<file path="src/rtl/uart_tx_arbiter.sv">
// rtl/uart_tx_arbiter.sv - packet-level round-robin arbiter sharing one UART TX engine
module uart_tx_arbiter #(
    parameter int NUM_REQ        = 3,
    parameter int DATA_W         = 8,
    parameter int TIMEOUT_CYCLES = 5_000_000,
    localparam int ID_W          = $clog2(NUM_REQ)
) (
    input  logic                      clk,
    input  logic                      reset,
    input  logic [NUM_REQ-1:0]        req_valid,
    input  logic [NUM_REQ*DATA_W-1:0] req_data,
    input  logic [NUM_REQ-1:0]        req_last,
    output logic [NUM_REQ-1:0]        req_ready,
    output logic                      tx_start,
    output logic [DATA_W-1:0]         tx_data,
    input  logic                      tx_busy,
    output logic                      grant_valid,
    output logic [ID_W-1:0]           grant_id,
    output logic                      abort_pulse
);

    localparam logic [1:0] IDLE      = 2'd0;
    localparam logic [1:0] SEND      = 2'd1;
    localparam logic [1:0] START     = 2'd2;
    localparam logic [1:0] WAIT_DONE = 2'd3;

    localparam int CNT_W = (TIMEOUT_CYCLES > 0) ? $clog2(TIMEOUT_CYCLES + 1) : 1;
    localparam logic [CNT_W-1:0] TIMEOUT_VAL = CNT_W'(TIMEOUT_CYCLES);

    logic [1:0]        state;
    logic [ID_W-1:0]   ptr;
    logic [DATA_W-1:0] data_q;
    logic              last_q;
    logic [CNT_W-1:0]  stall_cnt;

    logic              pick_found;
    logic [ID_W-1:0]   pick_id;
    logic              sel_valid;
    logic              sel_last;
    logic [DATA_W-1:0] sel_data;
    logic              timeout_hit;
    logic              accept;
    logic [ID_W-1:0]   next_ptr;

    // Circular search starting at the rotation pointer; first asserted index wins.
    always_comb begin
        int idx;
        pick_found = 1'b0;
        pick_id    = '0;
        idx        = 0;
        for (int k = 0; k < NUM_REQ; k++) begin
            idx = int'(ptr) + k;
            if (idx >= NUM_REQ) begin
                idx = idx - NUM_REQ;
            end
            if (!pick_found && req_valid[idx]) begin
                pick_found = 1'b1;
                pick_id    = ID_W'(idx);
            end
        end
    end

    assign sel_valid = req_valid[grant_id];
    assign sel_last  = req_last[grant_id];
    assign sel_data  = req_data[grant_id*DATA_W +: DATA_W];

    // A revoked grant must not accept a byte that shows up in the revoke cycle.
    assign timeout_hit = (TIMEOUT_CYCLES != 0) && (state == SEND) && (stall_cnt >= TIMEOUT_VAL);
    assign accept      = (state == SEND) && !timeout_hit && !tx_busy && sel_valid;
    assign req_ready   = accept ? (NUM_REQ'(1) << grant_id) : '0;

    assign next_ptr    = (grant_id == ID_W'(NUM_REQ - 1)) ? '0 : grant_id + 1'b1;

    assign tx_start    = (state == START);
    assign tx_data     = data_q;
    assign abort_pulse = timeout_hit;

    always_ff @(posedge clk or posedge reset) begin
        if (reset) begin
            state       <= IDLE;
            ptr         <= '0;
            grant_valid <= 1'b0;
            grant_id    <= '0;
            data_q      <= '0;
            last_q      <= 1'b0;
            stall_cnt   <= '0;
        end else begin
            case (state)
                IDLE: begin
                    if (pick_found) begin
                        grant_id    <= pick_id;
                        grant_valid <= 1'b1;
                        stall_cnt   <= '0;
                        state       <= SEND;
                    end
                end
                SEND: begin
                    if (timeout_hit) begin
                        grant_valid <= 1'b0;
                        ptr         <= next_ptr;
                        state       <= IDLE;
                    end else if (accept) begin
                        data_q    <= sel_data;
                        last_q    <= sel_last;
                        stall_cnt <= '0;
                        state     <= START;
                    end else if (!sel_valid && (stall_cnt != '1)) begin
                        stall_cnt <= stall_cnt + 1'b1;
                    end
                end
                START: begin
                    state <= WAIT_DONE;
                end
                WAIT_DONE: begin
                    if (!tx_busy) begin
                        if (last_q) begin
                            grant_valid <= 1'b0;
                            ptr         <= next_ptr;
                            state       <= IDLE;
                        end else begin
                            state <= SEND;
                        end
                    end
                end
                default: begin
                    state <= IDLE;
                end
            endcase
        end
    end

endmodule

</file>
<file path="config.mk">
export PLATFORM = asap7
export DESIGN_NAME = uart_tx_arbiter
export DESIGN_NICKNAME = d
export VERILOG_FILES = /design/src/rtl/uart_tx_arbiter.sv
export SDC_FILE = /design/constraint.sdc
export NUM_CORES = 1
export LEC_CHECK = 0
export BUFFER_PORTS_ARGS = -buffer_cell BUFx2_ASAP7_75t_R
export CORE_ASPECT_RATIO = 0.5
export CORE_MARGIN = 1.2
export CORE_UTILIZATION = 30
export CORNER = TC
export CTS_BUF_LIST = BUFx2_ASAP7_75t_R
export DETAILED_ROUTE_END_ITERATION = 16
export PLACE_DENSITY = 0.53
export RECOVER_POWER = 100
export SETUP_SLACK_MARGIN = 5.0
export SYNTH_ARGS = -nofsm -noshare
export SYNTH_HDL_FRONTEND = slang
export SYNTH_SLANG_ARGS = --single-unit
</file>
<file path="constraint.sdc">
# times in ps, capacitances in fF
create_clock -name clk -period 828 [get_ports clk]
set_clock_uncertainty 20 [all_clocks]
set_input_delay 82.8 -clock clk [delete_from_list [all_inputs] [get_ports clk]]
set_output_delay 82.8 -clock clk [all_outputs]
set_load 1 [all_outputs]
</file>
==> impl_metrics.env, run 1 <==
export IMPL_hold_viol=0
export IMPL_m3_length_um=414
export IMPL_dieHeight_um=10.3
export IMPL_h_tree_depth=2
export IMPL_yosysSeqAreaShare_pct=39.3
export IMPL_worstPathArrival_ps=474
export IMPL_avgRoutedWirePerCell_um=2.09
export IMPL_synth_avg_cell_area_um2=0.135
export IMPL_ant_nets=0
export IMPL_m2_usage_pct=12.6
export IMPL_busiest_layer="M2"
export IMPL_r2r_setup_slack_ps=350
export IMPL_drt_iter0_markers=48
export IMPL_critical_path_class="flop to primary output"
export IMPL_grt_pass1_vias=2804
export IMPL_syn_inst=279
export IMPL_route_m4_wl_um=81
export IMPL_setup_viol=0
export IMPL_drc=0
export IMPL_max_slew_worst_pin_slew_ps=179
export IMPL_fmax_mhz=1730
export IMPL_p_total_mw=0.269
export IMPL_overflow=0
export IMPL_viasPerCell=7.28
export IMPL_die_x_um=18.2
export IMPL_layout_setup_ws_ps=251
export IMPL_period_needed_ps=577
export IMPL_grt_usage_pct=5.60
export IMPL_core_um2=119
export IMPL_antenna_cells=0
export IMPL_cts_inserted_buffers=5
export IMPL_end_kind="primary output"
export IMPL_hold_buffers=0
export IMPL_p_leak_nw=29.7
export IMPL_grt_max_degree=40
export IMPL_grt_pass1_wl_um=1380
export IMPL_drive_gt1_share_pct=32.4
export IMPL_synth_top_area_share_pct=39.3
export IMPL_synth_distinct_cells=33
export IMPL_grt_setup_unrepaired="false"
export IMPL_ioPinCount=49
export IMPL_die_area_um2=188
export IMPL_clock_path_buffers=2
export IMPL_wirelength_um=867
export IMPL_area_delta_synth_final_pct=16.2
export IMPL_slew_headroom_pct=44.0
export IMPL_dp_slack_ps=337
export IMPL_detail_route_first_pass_iterations=3
export IMPL_setup_tns_final_ps=0
export IMPL_cts_root_buf="BUFx2"
export IMPL_cts_tree="built"
export IMPL_use_m3_pct=11.1
export IMPL_std_cell_rows=28
export IMPL_slew_violations=0
export IMPL_layout_nets=390
export IMPL_maxCapViolations=0
export IMPL_synth_top_cell_by_area="DFFASRHQNx1"
export IMPL_final_cell_mix="BUFx2, DFFASRHQNx1, TIEHIx1, INVx1, OA21x2"
export IMPL_grtUsagem4_pct=1.75
export IMPL_drt_m2_wl_um=342
export IMPL_gp_congestion=0.567
export IMPL_hold_class="input port to flop"
export IMPL_power_density_nw_per_um2=6150
export IMPL_critPathRequiredTime_ps=725
export IMPL_dp_cells=406
export IMPL_start_util_pct=31.5
export IMPL_stdcell_count=414
export IMPL_cts_sinks=39
export IMPL_status="completed"
export IMPL_start_kind="flop"
export IMPL_vias=3015
export IMPL_synthesis_area_um2=37.6
export IMPL_worst_path_max_fanout=17
export IMPL_synth_ff_latch_count=39
export IMPL_min_period_over_period_pct=69.7
export IMPL_io_buffers=48
export IMPL_yosys_warnings=1
export IMPL_synth_area_leaders="DFFASRHQNx1, OA21x2, OAI21x1"
export IMPL_post_cts_setup_buffer_count=0
export IMPL_clk_pin_slew_worst_paths_ps=36
export IMPL_final_common_cell="BUFx2"
export IMPL_cts_resized=0
export IMPL_clkLatencyLatePin_ps=54
export IMPL_vdd_ir_drop_max_v=0.00179
export IMPL_place_hpwl_um=637
==> cells in the mapped netlist, drive strengths merged <==
cell type   n
DFFASRHQN  39
INV        28
OA21       27
AO21       26
OR3        25
OAI21      21
AND2       18
BUF        16
AO221      10
OR2         9
OR4         9
AOI21       8
NAND2       8
AND3        7
OR5         4
NOR2        3
OA211       3
AO22        2
AO32        2
AOI211      2
AOI22       2
NAND3       2
OAI22       2
AND4        1
AND5        1
NOR3        1
OA33        1
TIEHI       1
XNOR2       1
==> layout make-up <==
type	instances	area, µm²
timing repair buffer	49	3.57
multi-input combinational	195	20.2
tie	39	1.71
sequential	39	14.8
clock buffer	6	0.437
inverter	28	1.22
tap	56	1.63
fill	587	75.5
clock inverter	2	0.117
==> per-stage QoR <==
step | util (%) | instance area [µm²] | hold WS, ps
floorplan | - | 39.2 | 37.8
global placement | 36.2 | 43.1 | 39.9
detailed placement | 36.2 | 43.1 | 41.3
CTS | 36.7 | 43.7 | 33.8
global route | 36.6 | 43.7 | 33.0
finish | 36.6 | 43.7 | 35.6
==> cell families after synthesis <==
family | count (synthesis) | synth area share [%]
flip-flops | 39 | 39.3
XOR/XNOR | 1 | 0.427
AND/OR/NAND/NOR | 88 | 21.9
other | 1 | 0.116
AO/OA/AOI/OAI | 106 | 31.4
buffers and inverters | 44 | 6.83
==> worst paths after layout <==
check	from	end	cells after the start
worst max-delay path	grant_id[1]$_DFFE_PP0P_	req_ready[0]	6
worst min-delay path	req_valid[2]	grant_id[1]$_DFFE_PP0P_	3
worst max register to register	grant_id[1]$_DFFE_PP0P_	stall_cnt[20]$_DFFE_PP0P_	6
worst min register to register	stall_cnt[5]$_DFFE_PP0P_	stall_cnt[5]$_DFFE_PP0P_	1
max in group asynchronous	reset	tx_data[5]$_DFFE_PP0P_	3
min in group asynchronous	reset	stall_cnt[15]$_DFFE_PP0P_	3
==> registers in the layout, indices dropped and copies added, names as in the netlist <==
| name | count |
|---|---|
| stall_cnt | 23 |
| tx_data | 8 |
| grant_id | 2 |
| ptr | 2 |
| state | 2 |
| grant_valid | 1 |
| last_q | 1 |
==> metal layers <==
metal	up-vias	share of wire, %
M2	1682	39
M7	-	0
M6	0	0
M4	35	9.3
M1	1122	-
M3	176	48
M5	0	3.2
==> critical path, stage by stage (launching register included) <==
cell and delay, ps:
DFFASRHQNx1 113, INVx1 61, AND2x2 39, AO22x1 69, AND3x1 77, AND3x1 35
BUFx2 20
==> power breakdown <==
group          switching, mW  internal (mW)  leakage [nW]
combinational         0.0820         0.0696          22.9
sequential            0.0207         0.0697          6.25
clock                 0.0187        0.00795         0.512
total                  0.121          0.147          29.7
Note: power is estimated with default switching activity, not from simulation.
==> inputs of run 2 (changes only) <==
--- a/config.mk
+++ b/config.mk
@@ -5,6 +5,7 @@
 export SDC_FILE = /design/constraint.sdc
 export NUM_CORES = 1
 export LEC_CHECK = 0
+export ABC_AREA = 1
 export BUFFER_PORTS_ARGS = -buffer_cell BUFx2_ASAP7_75t_R
 export CORE_ASPECT_RATIO = 0.5
 export CORE_MARGIN = 1.2
@@ -12,7 +13,7 @@
 export CORNER = TC
 export CTS_BUF_LIST = BUFx2_ASAP7_75t_R
 export DETAILED_ROUTE_END_ITERATION = 16
-export PLACE_DENSITY = 0.53
+export PLACE_DENSITY = 0.54
 export RECOVER_POWER = 100
 export SETUP_SLACK_MARGIN = 5.0
 export SYNTH_ARGS = -nofsm -noshare
==> constraint.sdc (replaced) <==
# times in ps, capacitances in fF
create_clock -name clk -period 493 [get_ports clk]
set_clock_uncertainty 20 [all_clocks]
set_input_delay 49.3 -clock clk [delete_from_list [all_inputs] [get_ports clk]]
set_output_delay 49.3 -clock clk [all_outputs]
set_load 1 [all_outputs]
==> impl_metrics.env, run 2 <==
export IMPL_worstPathArrival_ps=382
export IMPL_synth_compound_area_share_pct=19.9
export IMPL_sw_frac_of_total_pct=52.2
export IMPL_critPathRequiredTime_ps=424
export IMPL_avgRoutedWirePerCell_um=1.67
export IMPL_busiest_layer="M2"
export IMPL_io_buffers=48
export IMPL_synthesis_area_um2=44.6
export IMPL_maxCapViolations=0
export IMPL_end_kind="primary output"
export IMPL_min_period_over_period_pct=91.6
export IMPL_grt_max_degree=40
export IMPL_p_leak_nw=34.4
export IMPL_p_total_mw=0.398
export IMPL_path_delay_family="simple AND/OR/NAND/NOR gates"
export IMPL_synth_top_area_share_pct=33.1
export IMPL_drive_gt1_share_pct=19.4
export IMPL_synthSimpleGateAreaFrac_pct=36.0
export IMPL_clk_pin_slew_worst_paths_ps=39
export IMPL_ioPinCount=49
export IMPL_power_switching_mw=0.208
export IMPL_clock_path_buffers=2
export IMPL_synth_top_flop_cell="DFFASRHQNx1"
export IMPL_n_fill_cell=720
export IMPL_synth_comb_area_leader="simple AND/OR/NAND/NOR gates"
export IMPL_route_m4_wl_um=86
export IMPL_antenna_cells=0
export IMPL_wirelength_um=836
export IMPL_post_cts_setup_buffer_count=0
export IMPL_cts_inserted_buffers=5
export IMPL_synth_distinct_cells=32
export IMPL_place_area_um2=50.7
export IMPL_cts_root_buf="BUFx2"
export IMPL_cts_resized=0
export IMPL_clkLatencyLatePin_ps=55
export IMPL_max_slew_worst_pin_slew_ps=177
export IMPL_cp_slowest_stage_delay_ps=82
export IMPL_start_kind="flop"
export IMPL_largest_register="stall_cnt"
export IMPL_grt_setup_unrepaired="false"
export IMPL_synth_avg_cell_area_um2=0.125
export IMPL_setup_viol=0
export IMPL_p_comb_share_pct=62.1
export IMPL_std_cell_rows=31
export IMPL_drt_iter0_markers=88
export IMPL_setup_tns_final_ps=0
export IMPL_gp_congestion=0.523
export IMPL_crit_chain="NOR2x1, NAND3x1, NOR2x1, AOI21x1, NAND2x1, INVx1, AND3x1, BUFx2"
export IMPL_slew_violations=0
export IMPL_power_density_nw_per_um2=7850
export IMPL_drc=0
export IMPL_m3_length_um=371
export IMPL_fmax_mhz=2210
export IMPL_drt_m2_wl_um=364
export IMPL_viasPerCell=6.17
export IMPL_cts_tree="built"
export IMPL_slew_headroom_pct=44.5
export IMPL_area_delta_synth_final_pct=13.4
export IMPL_start_util_pct=31.1
export IMPL_ant_nets=0
export IMPL_grt_pass1_wl_um=1380
export IMPL_yosysMostFrequentCell="NAND2x1"
export IMPL_final_cell_mix="NAND2x1, BUFx2, INVx1, DFFASRHQNx1, TIEHIx1"
export IMPL_yosysSeqAreaShare_pct=33.1
export IMPL_cts_sinks=39
export IMPL_die_x_um=19.7
export IMPL_yosys_warnings=1
export IMPL_overflow=0
export IMPL_grt_usage_pct=4.83
export IMPL_critical_path_class="flop to primary output"
export IMPL_synth_ff_latch_count=39
export IMPL_p_seq_share_pct=27.1
export IMPL_hold_viol=0
export IMPL_period_needed_ps=452
export IMPL_vias=3090
export IMPL_p_clk_share_pct=10.8
export IMPL_use_m3_pct=8.67
export IMPL_detail_route_first_pass_iterations=2
export IMPL_core_um2=144
export IMPL_cp_common_cell="NOR2x1"
export IMPL_m2_usage_pct=11.3
export IMPL_layout_nets=472
export IMPL_worst_path_max_fanout=14
export IMPL_final_common_cell="NAND2x1"
export IMPL_place_hpwl_um=654
export IMPL_worst_path_buf_inv=2
export IMPL_die_area_um2=217
export IMPL_synth_common_cells="NAND2x1, INVx1, DFFASRHQNx1"
export IMPL_h_tree_depth=2
export IMPL_synthXorXnorAreaFrac_pct=2.87
export IMPL_grt_pass1_vias=2858
export IMPL_hold_buffers=0
export IMPL_synthAdderAreaFrac_pct=0
export IMPL_largest_reg_flops=23
export IMPL_status="completed"
export IMPL_internal_power_mw=0.190
export IMPL_async_flop_share_pct=100
export IMPL_vdd_ir_drop_max_v=0.00236
export IMPL_hold_class="input port to flop"
export IMPL_grtUsagem4_pct=2.62
export IMPL_final_area_um2=50.6
export IMPL_synth_top_cell_by_area="DFFASRHQNx1"
export IMPL_syn_inst=356
export IMPL_crit_slowest_cell="DFFASRHQNx1"
export IMPL_dieHeight_um=11.0
export IMPL_synth_area_leaders="DFFASRHQNx1, NAND2x1, NOR2x1"
-- run 2: power by group through the flow --
stage	clock network, mW	logic, mW	registers [mW]
floorplan	0	0.231	0.104
finish	0.0428	0.247	0.108
global route	0.0472	0.263	0.109
global placement	0	0.257	0.111
CTS	0.0442	0.258	0.108
detailed placement	0	0.258	0.111
-- run 2: tightest hold or removal path: stages --
cell     delay [ps]
BUFx2            15
INVx1             9
OR3x1            21
OAI21x1          10
-- run 2: worst paths after layout --
check                                                from                  endpoint  slack, ps  cells after the start
worst min-delay path                              tx_busy      state[1]$_DFFE_PP0P_         11                      4
worst min register to register   stall_cnt[7]$_DFFE_PP0P_  stall_cnt[7]$_DFFE_PP0P_         38                      1
worst max register to register    grant_id[0]$_DFFE_PP0P_  stall_cnt[9]$_DFFE_PP0P_         52                      8
min in group asynchronous                           reset  stall_cnt[1]$_DFFE_PP0P_         26                      3
worst max-delay path            stall_cnt[18]$_DFFE_PP0P_              req_ready[1]         41                      8
max in group asynchronous                           reset   grant_valid$_DFFE_PP0P_        386                      3
-- run 2: stage by stage --
| stage | instances | util, % | setup WS, ps | hold slack (ps) |
|---|---|---|---|---|
| after floorplan | 394 | - | 145 | 37.0 |
| after global placement | 494 | 35.3 | 101 | 40.2 |
| after detailed placement | 494 | 35.3 | 100 | 40.3 |
| after CTS | 501 | 35.6 | 39.2 | 8.58 |
| after global routing | 501 | 35.2 | 21.3 | 8.12 |
| final | 501 | 35.2 | 41.5 | 10.9 |
-- run 2: cell families after synthesis --
| group | Yosys count |
|---|---|
| compound gates | 81 |
| xor+xnor | 8 |
| buf+inv | 64 |
| flops | 39 |
| other cells | 1 |
| simple gates | 163 |
-- run 2: area by class of cell --
cell class | count | area (µm²) | area share [%]
well taps | 62 | 1.81 | 3.57
tie cells | 39 | 1.71 | 3.37
repair buffers | 51 | 3.81 | 7.52
flip-flops and latches | 39 | 14.8 | 29.2
clock inverters | 2 | 0.117 | 0.230
clock buffers | 5 | 0.365 | 0.720
inverters | 51 | 2.30 | 4.55
multi-input cells | 252 | 25.7 | 50.8
-- run 2: metal layers --
layer | vias up | part of all wire (%)
M1 | 1271 | -
M2 | 1688 | 44
M3 | 116 | 44
M4 | 15 | 10
M5 | 0 | 1.6
M6 | 0 | 0
M7 | - | 0
